===== config.mk =====
export PLATFORM = asap7
export DESIGN_NAME = motoro3_pwm_len_seq
export DESIGN_NICKNAME = d
export VERILOG_FILES = /design/src/rtl/motoro3_pkg.sv /design/src/rtl/motoro3_pwm_len_chan.sv /design/src/rtl/motoro3_pwm_len_seq.sv
export SDC_FILE = /design/constraint.sdc
export NUM_CORES = 1
export LEC_CHECK = 0
export ABC_AREA = 1
export BUFFER_PORTS_ARGS = -buffer_cell BUFx2_ASAP7_75t_R
export CAP_MARGIN = 20
export CORE_UTILIZATION = 27
export CORNER = BC
export DETAILED_ROUTE_END_ITERATION = 7
export PLACE_DENSITY = 0.49
export SYNTH_ARGS = -nofsm -noshare
export SYNTH_HDL_FRONTEND = slang
export SYNTH_SLANG_ARGS = --single-unit

===== constraint.sdc =====
# times in ps, capacitances in fF
create_clock -name clk -period 1070 [get_ports clk]
set_input_delay 160.5 -clock clk [delete_from_list [all_inputs] [get_ports clk]]
set_output_delay 160.5 -clock clk [all_outputs]
set_load 2 [all_outputs]

===== src/rtl/motoro3_pkg.sv =====
// Shared widths, FSM state type and saturating-add helper for the motor-3
// PWM length sequencer.
package motoro3_pkg;

  localparam int PCT_W_D  = 8;
  localparam int LEN_W_D  = 12;
  localparam int STEP_W_D = 4;
  localparam int SLEN_W_D = 16;

  typedef enum logic [1:0] {
    IDLE = 2'd0,
    CALC = 2'd1,
    FIN  = 2'd2
  } state_e;

  // Unsigned add of two operands that saturates at w bits (w <= 32).
  // Result: bit 32 = saturated, bits [31:0] = clipped sum (upper bits zero).
  function automatic logic [32:0] sat_add(input logic [31:0] a,
                                          input logic [31:0] b,
                                          input int unsigned w);
    logic [32:0] sum;
    logic [32:0] lim;
    sum = {1'b0, a} + {1'b0, b};
    lim = (33'd1 << w) - 33'd1;
    if (sum > lim) begin
      return {1'b1, lim[31:0]};
    end
    return {1'b0, sum[31:0]};
  endfunction

endpackage


===== src/rtl/motoro3_pwm_len_chan.sv =====
// One channel of the PWM on-length datapath: power scaling, min/max clamp
// and slew limiting against the channel's previous output. Purely
// combinational; the sequencer time-shares one instance over all channels.
module motoro3_pwm_len_chan
  import motoro3_pkg::*;
#(
  parameter int PCT_W = PCT_W_D,
  parameter int LEN_W = LEN_W_D
) (
  input  logic [PCT_W-1:0] pct_i,
  input  logic [LEN_W-1:0] want_i,
  input  logic [LEN_W-1:0] min_i,
  input  logic [LEN_W-1:0] max_i,
  input  logic [LEN_W-1:0] slew_i,
  input  logic [LEN_W-1:0] prev_i,
  output logic [LEN_W-1:0] new_o,
  output logic             clip_o
);

  logic [PCT_W+LEN_W-1:0] prod;
  logic [LEN_W-1:0]       pos;
  logic [LEN_W-1:0]       c1;
  logic [LEN_W-1:0]       tgt;
  logic                   min_hit;
  logic                   max_hit;
  logic                   slew_hit;
  logic [LEN_W:0]         up_diff;
  logic [LEN_W:0]         dn_diff;

  // Scale, clamp (max wins over min), then limit the step from prev.
  always_comb begin
    prod     = {{LEN_W{1'b0}}, pct_i} * {{PCT_W{1'b0}}, want_i};
    pos      = LEN_W'(prod >> PCT_W);
    min_hit  = (pos < min_i);
    c1       = min_hit ? min_i : pos;
    max_hit  = (c1 > max_i);
    tgt      = max_hit ? max_i : c1;
    up_diff  = {1'b0, tgt} - {1'b0, prev_i};
    dn_diff  = {1'b0, prev_i} - {1'b0, tgt};
    new_o    = tgt;
    slew_hit = 1'b0;
    if (slew_i != '0) begin
      if ((tgt > prev_i) && (up_diff > {1'b0, slew_i})) begin
        // prev + slew < tgt here, so the sum cannot wrap
        new_o    = prev_i + slew_i;
        slew_hit = 1'b1;
      end else if ((prev_i > tgt) && (dn_diff > {1'b0, slew_i})) begin
        new_o    = prev_i - slew_i;
        slew_hit = 1'b1;
      end
    end
    clip_o = min_hit | max_hit | slew_hit;
  end

endmodule


===== src/rtl/motoro3_pwm_len_seq.sv =====
// Multi-channel sequential PWM on-length calculator. A start pulse snapshots
// the inputs; channels are then computed one per cycle through a single
// shared datapath, followed by the saturated step length and a done pulse.
module motoro3_pwm_len_seq
  import motoro3_pkg::*;
#(
  parameter int CH     = 3,
  parameter int PCT_W  = PCT_W_D,
  parameter int LEN_W  = LEN_W_D,
  parameter int STEP_W = STEP_W_D,
  parameter int SLEN_W = SLEN_W_D
) (
  input  logic                  clk,
  input  logic                  rst,
  input  logic                  start,
  input  logic [CH*PCT_W-1:0]   m3r_power_percent,
  input  logic [LEN_W-1:0]      m3r_pwmLenWant,
  input  logic [LEN_W-1:0]      m3r_pwmMinMask,
  input  logic [LEN_W-1:0]      m3r_pwmMaxMask,
  input  logic [LEN_W-1:0]      m3r_pwmSlewMax,
  input  logic [STEP_W-1:0]     lcStep,
  input  logic [SLEN_W-1:0]     slLen,
  output logic                  busy,
  output logic                  done,
  output logic [CH*LEN_W-1:0]   pwmLen,
  output logic [SLEN_W-1:0]     plLen,
  output logic                  plLen_sat,
  output logic [CH-1:0]         clip_flags
);

  localparam int IDX_W = (CH > 1) ? $clog2(CH) : 1;

  state_e             state_q, state_d;
  logic [IDX_W-1:0]   idx_q, idx_d;
  logic               done_q, done_d;
  logic               snap_en;
  logic               chan_we;
  logic               fin_we;

  logic [CH*PCT_W-1:0] pct_q;
  logic [LEN_W-1:0]    want_q, min_q, max_q, slew_q;
  logic [STEP_W-1:0]   step_q;
  logic [SLEN_W-1:0]   sllen_q;

  logic [CH*LEN_W-1:0] len_all;
  logic [PCT_W-1:0]    pct_sel;
  logic [LEN_W-1:0]    prev_sel;
  logic [LEN_W-1:0]    chan_new;
  logic                chan_clip;

  logic [SLEN_W-1:0]   pl_len_q;
  logic                pl_sat_q;
  logic [32:0]         pl_res;

  // Next-state and strobes: IDLE accepts start, CALC walks the channels,
  // FIN publishes plLen and pulses done.
  always_comb begin
    state_d = state_q;
    idx_d   = idx_q;
    done_d  = 1'b0;
    snap_en = 1'b0;
    chan_we = 1'b0;
    fin_we  = 1'b0;
    unique case (state_q)
      IDLE: begin
        if (start) begin
          snap_en = 1'b1;
          idx_d   = '0;
          state_d = CALC;
        end
      end
      CALC: begin
        chan_we = 1'b1;
        if (idx_q == IDX_W'(CH - 1)) begin
          state_d = FIN;
        end else begin
          idx_d = idx_q + IDX_W'(1);
        end
      end
      FIN: begin
        fin_we  = 1'b1;
        done_d  = 1'b1;
        state_d = IDLE;
      end
      default: state_d = IDLE;
    endcase
  end

  // FSM state, channel index and done pulse register.
  always_ff @(posedge clk) begin
    if (rst) begin
      state_q <= IDLE;
      idx_q   <= '0;
      done_q  <= 1'b0;
    end else begin
      state_q <= state_d;
      idx_q   <= idx_d;
      done_q  <= done_d;
    end
  end

  // Input snapshot taken when a start is accepted; later input changes are ignored.
  always_ff @(posedge clk) begin
    if (rst) begin
      pct_q   <= '0;
      want_q  <= '0;
      min_q   <= '0;
      max_q   <= '0;
      slew_q  <= '0;
      step_q  <= '0;
      sllen_q <= '0;
    end else if (snap_en) begin
      pct_q   <= m3r_power_percent;
      want_q  <= m3r_pwmLenWant;
      min_q   <= m3r_pwmMinMask;
      max_q   <= m3r_pwmMaxMask;
      slew_q  <= m3r_pwmSlewMax;
      step_q  <= lcStep;
      sllen_q <= slLen;
    end
  end

  assign pct_sel  = pct_q[idx_q*PCT_W +: PCT_W];
  assign prev_sel = len_all[idx_q*LEN_W +: LEN_W];

  motoro3_pwm_len_chan #(
    .PCT_W (PCT_W),
    .LEN_W (LEN_W)
  ) u_chan (
    .pct_i  (pct_sel),
    .want_i (want_q),
    .min_i  (min_q),
    .max_i  (max_q),
    .slew_i (slew_q),
    .prev_i (prev_sel),
    .new_o  (chan_new),
    .clip_o (chan_clip)
  );

  // Per-channel result registers, written only in that channel's CALC slot.
  for (genvar gi = 0; gi < CH; gi++) begin : g_ch
    logic [LEN_W-1:0] len_q;
    logic             clip_q;

    // Capture the shared datapath result when the index points here.
    always_ff @(posedge clk) begin
      if (rst) begin
        len_q  <= '0;
        clip_q <= 1'b0;
      end else if (chan_we && (idx_q == IDX_W'(gi))) begin
        len_q  <= chan_new;
        clip_q <= chan_clip;
      end
    end

    assign len_all[gi*LEN_W +: LEN_W] = len_q;
    assign clip_flags[gi]             = clip_q;
  end

  assign pl_res = sat_add(32'(step_q), 32'(sllen_q), SLEN_W);

  // Step length is published together with the done pulse.
  always_ff @(posedge clk) begin
    if (rst) begin
      pl_len_q <= '0;
      pl_sat_q <= 1'b0;
    end else if (fin_we) begin
      pl_len_q <= SLEN_W'(pl_res);
      pl_sat_q <= pl_res[32];
    end
  end

  assign busy      = (state_q != IDLE);
  assign done      = done_q;
  assign pwmLen    = len_all;
  assign plLen     = pl_len_q;
  assign plLen_sat = pl_sat_q;

endmodule

==> flow_metrics.tcl, run 1 <==
set metrics [dict create \
    hpwlAfterDp_um 5830 \
    syn_nets 2474 \
    crit_arrival_ps 1103 \
    final_nets 2792 \
    post_synth_inst_count 2308 \
    first_iter_violations 271 \
    synth_cell_types 39 \
    groute.usage.overall_pct 7.81 \
    async_reset_ff_share_pct 0 \
    end_kind "flip-flop" \
    final_estimated_routing_congestion_in_global_placement 0.601 \
    dpl_worst_slack_ps -11.7 \
    clock-sinks 153 \
    synth_area_per_cell_um2 0.111 \
    final_cell_count_no_fill 2922 \
    max_freq_mhz 944 \
    cts_root_buf "BUFx8" \
    combinationalPowerShare_pct 78.9 \
    worst_setup_hold_path_clk_slew_ps 12 \
    sum_of_overflow_across_all_layers_after_global_routing 0 \
    placedCellCount 2755 \
    finClkSkew_ps 16.7 \
    routed_via_density 6.85 \
    r2r-end "g_ch[1].len_q[6]" \
    r2r_slack_ps 11 \
    status "completed" \
    finalWorstPathRequiredPeriod_ps 1059 \
    synth_warnings 1 \
    clk_path_buf_depth 2 \
    timing_max_transition_violations_final 0 \
    timing.setup.critical_path_class "reg -> reg" \
    wl_per_cell_um 2.41 \
    power.share.clock_pct 11.6 \
    reg2reg_depth 59 \
    critical_path.slowest_cell "DFFHQNx2" \
    detailroute.wirelength.m3_um 3640 \
    port_buffers 152 \
    grt_first_pass_wirelength_um 10500 \
    critical_path_startpoint "idx_q[0]" \
    placementRows 113 \
    finalHoldViolCount 0 \
    tritoncts "done" \
    critical_path.startpoint_type "flip-flop" \
    pin_count_of_the_biggest_net_entering_global_routing 70 \
    cpMostUsedCell "NOR2x1" \
    synthFlopType "DFFHQNx1" \
    crit-reg2reg-launch "idx_q[0]" \
    h-tree-depth 4 \
    horiz_die_dim_um 32.8 \
    postRouteWirelength_um 7050 \
    drive_above_1_share_pct 35.5 \
    placedInstanceArea_um2 278 \
    layout.cell_area.non_filler_um2 304 \
    timing.critical_path.to "g_ch[1].len_q[6]" \
    floorplan.die.height_um 32.8 \
    finalCritPeriodShare_pct 99.0 \
    highest_layer "M5" \
    sequentialPowerShare_pct 9.5 \
    detail-route-antenna-nets 0 \
    m4_wirelength_um 431 \
    layout-area-overhead-vs-synth_pct 19.1 \
    start_util_pct 27.2 \
    min_path_type "reg -> reg" \
    design.core.area_um2 937 \
    wirelength_m2_um 2850 \
    clk_latency_ps 71 \
    number_of_cts_inserted_buffers 17 \
    required_time_at_the_endpoint_of_the_critical_path_ps 1114 \
    final_worst_slack_ps 11.1 \
    static-leakage-power_uw 0.208 \
    die_area_mm2 0.00107 \
    ioPinCount 153 \
    worst_slew_pin_slew_ps 238 \
    synth_seq_cells 153 \
    first_pass_iters 5 \
    synth_area_um2 255 \
    drc 0 \
    vdd_ir_drop_max_v 0.00274 \
    vias_in_the_first_global_route 18400 \
    crit_path_max_incr_delay_ps 53 \
    vias 20000 \
    power-per-cell-area_mw_per_mm2 9160 \
    cap_viol_max_count 0 \
    utilization_pct 32.4 \
    crit_path_max_fanout 7 \
    worst_slew_margin_rel_pct 25.8 \
    n_antenna_cell 0 \
    internal_power_uw 1330 \
    setup-violations-final 0 \
    synth_sequential_area_ratio_pct 17.5 \
    grt_setup_unrepaired "true" \
    power.share.switching_pct 52.1 \
    switchingPower_uw 1450 \
]
==> routing by layer <==
layer | GRT usage (%) | vias to the layer above
M1 | - | 7846
M2 | 18.0 | 11200
M3 | 16.6 | 823
M4 | 1.88 | 109
M5 | 1.23 | 0
M6 | 0 | 0
M7 | 0 | -
==> final cells by class <==
cell class	instances	area [µm²]
fill	4550	633
clock inverter	10	2.45
tap	283	8.25
inverter	387	17.3
multi-input combinational	1662	188
clock buffer	22	7.17
timing repair buffer	405	36.0
sequential	153	44.6
==> cells in the mapped netlist (all sizes together) (7+ instances only) <==
library cell  number  share of area, %
AND2              88               3.0
AND3              30               1.0
AO21              97               3.3
AOI21            281                13
BUF              108               3.5
DFFHQN           153                17
FA                71               5.7
INV              387               6.7
NAND2            267               9.8
NAND3             62               3.9
NOR2             266               9.5
NOR3              15              0.94
OA21             214               8.6
OAI21            174               7.9
XNOR2              7              0.44
XOR2              65               4.1
==> stage by stage <==
step	hold WS (ps)	total power (µW)	TNS, ps
floorplan	44.1	1910	0
global placement	45.3	2270	-23.4
detailed placement	45.6	2280	-341
CTS	46.1	2620	0
global route	47.6	2880	-946
finish	45.8	2790	0
==> sequential cells by signal, summed over array words and instances, names as in the netlist <==
name / flops
plLen: 16
step_q: 4
want_q: 12
state_q: 2
g_ch.clip_q: 3
pct_q: 24
min_q: 12
max_q: 12
sllen_q: 16
done: 1
plLen_sat: 1
slew_q: 12
g_ch.len_q: 36
idx_q: 2
==> cell families (layout without fill, tap and decap cells) <==
logic type | count (synthesis) | after routing | share of synthesized area [%]
xor+xnor | 72 | 72 | 4.52
compound gates | 782 | 783 | 33.5
buf+inv | 495 | 824 | 10.2
flops | 153 | 153 | 17.5
fa+ha+maj | 72 | 72 | 5.72
simple gates | 734 | 735 | 28.6
==> what timing repair did <==
item / CTS / global route
gates resized for setup: 5 / 67
gates cloned: 1 / 7
endpoints found under the setup margin: 39 / 39
hold buffers: 0 / 0
pin swaps: 9 / 123
setup buffers: 22 / 105
==> cell usage in the layout (no fill, tap or decap), drive strengths merged <==
cell type / instances
AOI22: 1
AO32: 2
CKINVDC: 6
AO21: 97
AOI21: 281
OA21: 215
OA211: 5
AOI221: 1
MAJ: 1
NOR2: 267
OR4: 1
AND2: 88
BUF: 427
AND3: 30
AO31: 1
NAND3: 62
XNOR2: 7
XOR2: 65
OAI21: 174
AND4: 3
AO22: 1
DFFHQN: 153
OR2: 2
OA22: 3
NOR3: 15
INV: 391
NAND2: 267
OAI22: 1
FA: 71
AOI211: 1
==> worst min path at each step <==
stage / startpoint / endpoint / cells past startpoint
after floorplan: g_ch[0].clip_q / g_ch[0].clip_q / 2
after global placement: g_ch[1].len_q[1] / g_ch[1].len_q[1] / 2
after detailed placement: g_ch[1].len_q[1] / g_ch[1].len_q[1] / 2
after CTS: g_ch[1].len_q[1] / g_ch[1].len_q[1] / 2
after global routing: g_ch[1].len_q[0] / g_ch[1].len_q[0] / 2
final: g_ch[1].len_q[1] / g_ch[1].len_q[1] / 2
==> power groups by stage <==
stage | combinational, µW | clock [µW] | sequential, µW
after global placement | 2000 | 0 | 269
after detailed placement | 2010 | 0 | 269
after global routing | 2280 | 336 | 264
after CTS | 2030 | 326 | 263
final | 2200 | 323 | 264
after floorplan | 1650 | 0 | 260
==> critical path: cells and delay by family (launching register included) <==
| family | cells | cell delay (ps) |
|---|---|---|
| fa+ha+maj | 5 | 173 |
| buf+inv | 15 | 207 |
| flops | 1 | 53 |
| simple gates | 21 | 281 |
| xor+xnor | 2 | 52 |
| compound gates | 16 | 253 |
No activity file was read; power rests on OpenSTA's default activity.
==> inputs of run 2 (changes only) <==
--- a/config.mk
+++ b/config.mk
@@ -8,10 +8,12 @@
 export ABC_AREA = 1
 export BUFFER_PORTS_ARGS = -buffer_cell BUFx2_ASAP7_75t_R
 export CAP_MARGIN = 20
+export CELL_PAD_IN_SITES_DETAIL_PLACEMENT = 0
+export CELL_PAD_IN_SITES_GLOBAL_PLACEMENT = 2
 export CORE_UTILIZATION = 27
 export CORNER = BC
 export DETAILED_ROUTE_END_ITERATION = 7
-export PLACE_DENSITY = 0.49
+export PLACE_DENSITY = 0.67
 export SYNTH_ARGS = -nofsm -noshare
 export SYNTH_HDL_FRONTEND = slang
 export SYNTH_SLANG_ARGS = --single-unit
==> run 2 against run 1 <==
  * Final area down 2.0%
  * Highest routed layer unchanged
  * Largest cell class unchanged
  * Critical endpoint is now g_ch[0].len_q[3]
  * Critical path depth fell by 4
  * Sequential power about the same
  * Clock skew decreased by 5.0 ps
  * Clock power down 6%
==> flow_metrics.tcl, run 2 (synthesis gave the netlist of run 1 again) <==
set metrics [dict create \
    status "completed" \
    crit-reg2reg-launch "idx_q[0]" \
    utilization_pct 31.8 \
    first_pass_iters 4 \
    vias_in_the_first_global_route 18200 \
    start_util_pct 27.2 \
    dpl_worst_slack_ps -9.84 \
    end_kind "flip-flop" \
    final_common_cell "INVx1" \
    number_of_hold_buffers_added_after_cts 0 \
    first_iter_violations 214 \
    largest_register_ff_count 36 \
    crit_path_max_fanout 8 \
    critical_path.slowest_cell "DFFHQNx2" \
    cap_viol_max_count 0 \
    groute.usage.overall_pct 7.97 \
    groute.layer.m3.usage_pct 16.8 \
    vdd_ir_drop_max_v 0.00289 \
    biggestRegsByFlops "g_ch.len_q (36), pct_q (24)" \
    detail-route-antenna-nets 0 \
    crit_arrival_ps 1098 \
    worst_slew_pin_slew_ps 183 \
    worst_slew_margin_rel_pct 42.7 \
    setup-violations-final 0 \
    required_time_at_the_endpoint_of_the_critical_path_ps 1116 \
    critPathTopFamily "simple AND/OR/NAND/NOR gates" \
    timing.setup.critical_path_class "reg -> reg" \
    finalHoldViolCount 0 \
    n_antenna_cell 0 \
    pin_count_of_the_biggest_net_entering_global_routing 69 \
    clk_latency_ps 68 \
    postRouteWirelength_um 7180 \
    timing.setup.tns_ps 0 \
    design.core.area_um2 937 \
    finalWorstPathRequiredPeriod_ps 1052 \
    ioPinCount 153 \
    finClkSkew_ps 11.7 \
    die_area_mm2 0.00107 \
    worst_setup_hold_path_clk_slew_ps 11 \
    port_buffers 152 \
    grt_setup_unrepaired "true" \
    crit_path_max_incr_delay_ps 49 \
    timing.critical_path.buf_inv 12 \
    number_of_cts_inserted_buffers 17 \
    drive_above_1_share_pct 34.7 \
    drc 0 \
    clk_path_buf_depth 2 \
    horiz_die_dim_um 32.8 \
    power-per-cell-area_mw_per_mm2 9050 \
    routed_via_density 6.87 \
    final_estimated_routing_congestion_in_global_placement 0.579 \
    cts_root_buf "BUFx8" \
    min_path_type "reg -> reg" \
    clock-sinks 153 \
    layout-area-overhead-vs-synth_pct 16.6 \
    max_freq_mhz 950 \
    num-fill-cells 4611 \
    placementRows 113 \
    area.sequential_um2 44.6 \
    min_from "g_ch[0].len_q[0]" \
    cpMostUsedCell "AOI21x1" \
    vias 19700 \
    critical_path.startpoint_type "flip-flop" \
    wl_per_cell_um 2.50 \
    timing_max_transition_violations_final 0 \
    static-leakage-power_uw 0.202 \
    multi_input_comb_area_um2 189 \
    grt_first_pass_wirelength_um 10600 \
    hpwlAfterDp_um 5950 \
    largest_register "g_ch.len_q" \
    sum_of_overflow_across_all_layers_after_global_routing 0 \
    h-tree-depth 4 \
    final_nets 2737 \
    tritoncts "done" \
    final_worst_slack_ps 17.8 \
    grt_most_used_layer "M2" \
    floorplan.die.height_um 32.8 \
    grt.m4_usage_pct 2.06 \
    final_cell_mix "363 x INVx1, 281 x AOI21x1, 234 x NOR2x1, 215 x NAND2x1, 214 x OA21x2" \
    finalCritPeriodShare_pct 98.3 \
    grt.m2_usage_pct 18.2 \
    critical_path_startpoint "idx_q[0]" \
]
-- run 2: cell count changes in the layout (fill, tap and decap cells not counted), moves of 5 or more --
| cell | delta |
|---|---|
| INVx1 | -5 |
| NOR2x1 | -8 |
| BUFx3 | -39 |
| INVx2 | +5 |
| NOR2x2 | +8 |
| BUFx6f | -18 |
-- run 2: layout make-up --
| cell class | count | share of cell area, % |
|---|---|---|
| Multi-Input combinational cell | 1661 | 63.3 |
| Tap cell | 283 | 2.77 |
| Sequential cell | 153 | 15.0 |
| Clock inverter | 11 | 0.749 |
| Inverter | 387 | 5.83 |
| Clock buffer | 21 | 2.16 |
| Timing Repair Buffer | 351 | 10.2 |
-- run 2: where the power goes --
| group | total (µW) | switching, µW | internal (µW) |
|---|---|---|---|
| registers | 263 | 22.7 | 240 |
| logic | 2130 | 1310 | 821 |
| clock network | 304 | 120 | 185 |
| total | 2700 | 1450 | 1250 |
-- run 2: through the flow --
stage	hold slack, ps	std cells	power (µW)	cell area [µm²]
floorplan	44.1	2308	1910	256
global placement	45.6	2711	2160	274
detailed placement	45.5	2711	2170	274
CTS	46.1	2760	2490	285
global route	47.1	2867	2800	298
finish	46.3	2867	2700	298
-- run 2: final timing paths --
| path | to | cells past startpoint | slack, ps |
|---|---|---|---|
| max reg2reg | g_ch[0].len_q[3] | 55 | 18 |
| min reg2reg | g_ch[0].len_q[0] | 2 | 46 |
| max | g_ch[0].len_q[3] | 55 | 18 |
| min | g_ch[0].len_q[0] | 2 | 46 |
-- run 2: layer usage --
layer	routed length, µm	vias to the layer above
M1	-	7737
M2	2930	11100
M3	3660	766
M4	439	119
M5	140	0
M6	0	0
M7	0	-
-- run 2: tightest hold or removal path, stage by stage (launching register included) --
cell      delay [ps]
DFFHQNx1          37
AO21x1            15
AOI21x1            6
-- run 2: what timing repair did --
| action | in CTS | in global routing |
|---|---|---|
| resized for setup | 9 | 69 |
| gates cloned | 1 | 6 |
| pin swaps | 13 | 122 |
| setup endpoints to repair | 39 | 39 |
| setup buffers | 16 | 101 |
==> inputs of run 3 (changes only) <==
--- a/config.mk
+++ b/config.mk
@@ -10,6 +10,7 @@
 export CAP_MARGIN = 20
 export CELL_PAD_IN_SITES_DETAIL_PLACEMENT = 0
 export CELL_PAD_IN_SITES_GLOBAL_PLACEMENT = 2
+export CORE_ASPECT_RATIO = 0.5
 export CORE_UTILIZATION = 27
 export CORNER = BC
 export DETAILED_ROUTE_END_ITERATION = 7
==> run 3 against run 2 <==
  * Clock power is 32% higher
  * Total power is 2.5% higher
  * Clock-buffer cell count up 3
  * Die area up 0.69%
  * Hold slack worse by 0.65 ps
  * Sequential power barely moved
  * Global-route usage rose by 0.065 points
  * Combinational power is essentially flat
  * Cell count is 2.4% lower
  * Non-clock buffer count grew 13
  * Critical path depth is 1 higher
  * Final area increased by 0.16%
  * Critical endpoint is now g_ch[0].len_q[9]
==> flow_metrics.tcl, run 3 (synthesis gave the netlist of run 1 again) <==
set metrics [dict create \
    port_buffers 152 \
    worst_slew_pin_slew_ps 182 \
    largest_register_ff_count 36 \
    pin_count_of_the_biggest_net_entering_global_routing 64 \
    cap_viol_max_count 0 \
    first_iter_violations 218 \
    finalHoldViolCount 0 \
    die_area_mm2 0.00108 \
    cts_root_buf "BUFx16f" \
    timing.hold.ws_ps 45.6 \
    largest_register "g_ch.len_q" \
    timing.setup.tns_ps 0 \
    timing.setup.critical_path_class "reg -> reg" \
    ioPinCount 153 \
    final_cell_mix "366 x INVx1, 281 x AOI21x1, 235 x NOR2x1, 221 x NAND2x1, 214 x OA21x2" \
    detailroute.wirelength.m3_um 3780 \
    number_of_cts_inserted_buffers 17 \
    static-leakage-power_uw 0.205 \
    horiz_die_dim_um 45.5 \
    vias_in_the_first_global_route 18000 \
    start_util_pct 27.2 \
    final_estimated_routing_congestion_in_global_placement 0.589 \
    number_of_hold_buffers_added_after_cts 0 \
    finClkSkew_ps 9.46 \
    vdd_ir_drop_max_v 0.00270 \
    timing_max_transition_violations_final 0 \
    max_freq_mhz 945 \
    critical_path.slowest_cell "DFFHQNx2" \
    routed_via_density 7.06 \
    detail-route-antenna-nets 0 \
    drc 0 \
    first_pass_iters 4 \
    final_worst_slack_ps 11.4 \
    worst_setup_hold_path_clk_slew_ps 11 \
    worst_slew_margin_rel_pct 43.2 \
    floorplan.die.height_um 23.7 \
    power-per-cell-area_mw_per_mm2 9260 \
    status "completed" \
    grt_setup_unrepaired "true" \
    crit_path_max_fanout 8 \
    setup-violations-final 0 \
    n_antenna_cell 0 \
    sum_of_overflow_across_all_layers_after_global_routing 0 \
    finalWorstPathRequiredPeriod_ps 1059 \
    m4_wirelength_um 272 \
    drive_above_1_share_pct 34.5 \
    placedCellCount 2629 \
    final_common_cell "INVx1" \
    dpl_worst_slack_ps -21.8 \
    finalCritPeriodShare_pct 98.9 \
    design.core.area_um2 939 \
    h-tree-depth 4 \
    clk_latency_ps 57 \
    tritoncts "done" \
    clk_path_buf_depth 2 \
    required_time_at_the_endpoint_of_the_critical_path_ps 1106 \
    clock-sinks 153 \
    wirelength_m2_um 3000 \
    wl_per_cell_um 2.60 \
    critical_path.startpoint_type "flip-flop" \
    vias 19800 \
    hpwlAfterDp_um 5920 \
    final_cell_count_no_fill 2798 \
    layout-area-overhead-vs-synth_pct 16.8 \
    postRouteWirelength_um 7260 \
    crit_arrival_ps 1095 \
    groute.usage.overall_pct 8.04 \
    highest_layer "M5" \
    reg2reg_depth 56 \
    biggestRegsByFlops "g_ch.len_q (36), pct_q (24)" \
    min_delay_path_depth 2 \
    min_path_type "reg -> reg" \
    placementRows 80 \
    grt_first_pass_wirelength_um 10700 \
    crit_path_max_incr_delay_ps 48 \
    final_nets 2750 \
    report.power.total_uw 2760 \
    end_kind "flip-flop" \
]
==> run 3: path summary, 6_finish.rpt <==
path | slack (ps) | to | from
max | 11 | g_ch[0].len_q[9] | idx_q[0]
max reg2reg | 11 | g_ch[0].len_q[9] | idx_q[0]
min | 46 | g_ch[1].len_q[4] | g_ch[1].len_q[4]
min reg2reg | 46 | g_ch[1].len_q[4] | g_ch[1].len_q[4]
==> run 3: critical path, delay by kind of cell, from the launching register on <==
kind                     cells  cell delay, ps
buffers and inverters       13             216
AND/OR/NAND/NOR             22             345
XOR/XNOR                     1              36
adder cells (fa/ha/maj)      4             139
flip-flops                   1              48
AO/OA/AOI/OAI               16             231
==> run 3: repair_timing <==
action	CTS	global route
setup buffers	48	84
resized for setup	13	50
gates cloned	3	3
setup endpoints to repair	39	39
pin swaps	37	132
endpoints found under the hold margin	0	0
==> run 3: per-layer routing <==
layer	vias to the layer above	track usage, %
M7	-	0
M2	11200	18.4
M3	618	17.6
M5	0	1.53
M1	7763	-
M6	0	0
M4	204	1.22
==> run 3: cell type report <==
class	instances	area [µm²]
clock buffers	24	9.86
clock inverters	8	1.30
fillers	4619	641
inverters	387	17.3
multi-input cells	1661	188
flip-flops and latches	153	44.6
well taps	201	5.86
repair buffers	364	31.9
==> run 3: report_power, final <==
group / leakage [µW] / switching, µW / internal [µW]
Sequential: 0.0249 / 22.8 / 240
Clock: 0.0110 / 116 / 286
Combinational: 0.170 / 1290 / 811
Total: 0.205 / 1430 / 1340
==> run 3: metrics by stage <==
stage | utilization [%] | instance area [µm²]
floorplan | - | 256
global placement | 28.9 | 271
detailed placement | 28.9 | 271
CTS | 30.7 | 288
global route | 31.8 | 298
finish | 31.8 | 298
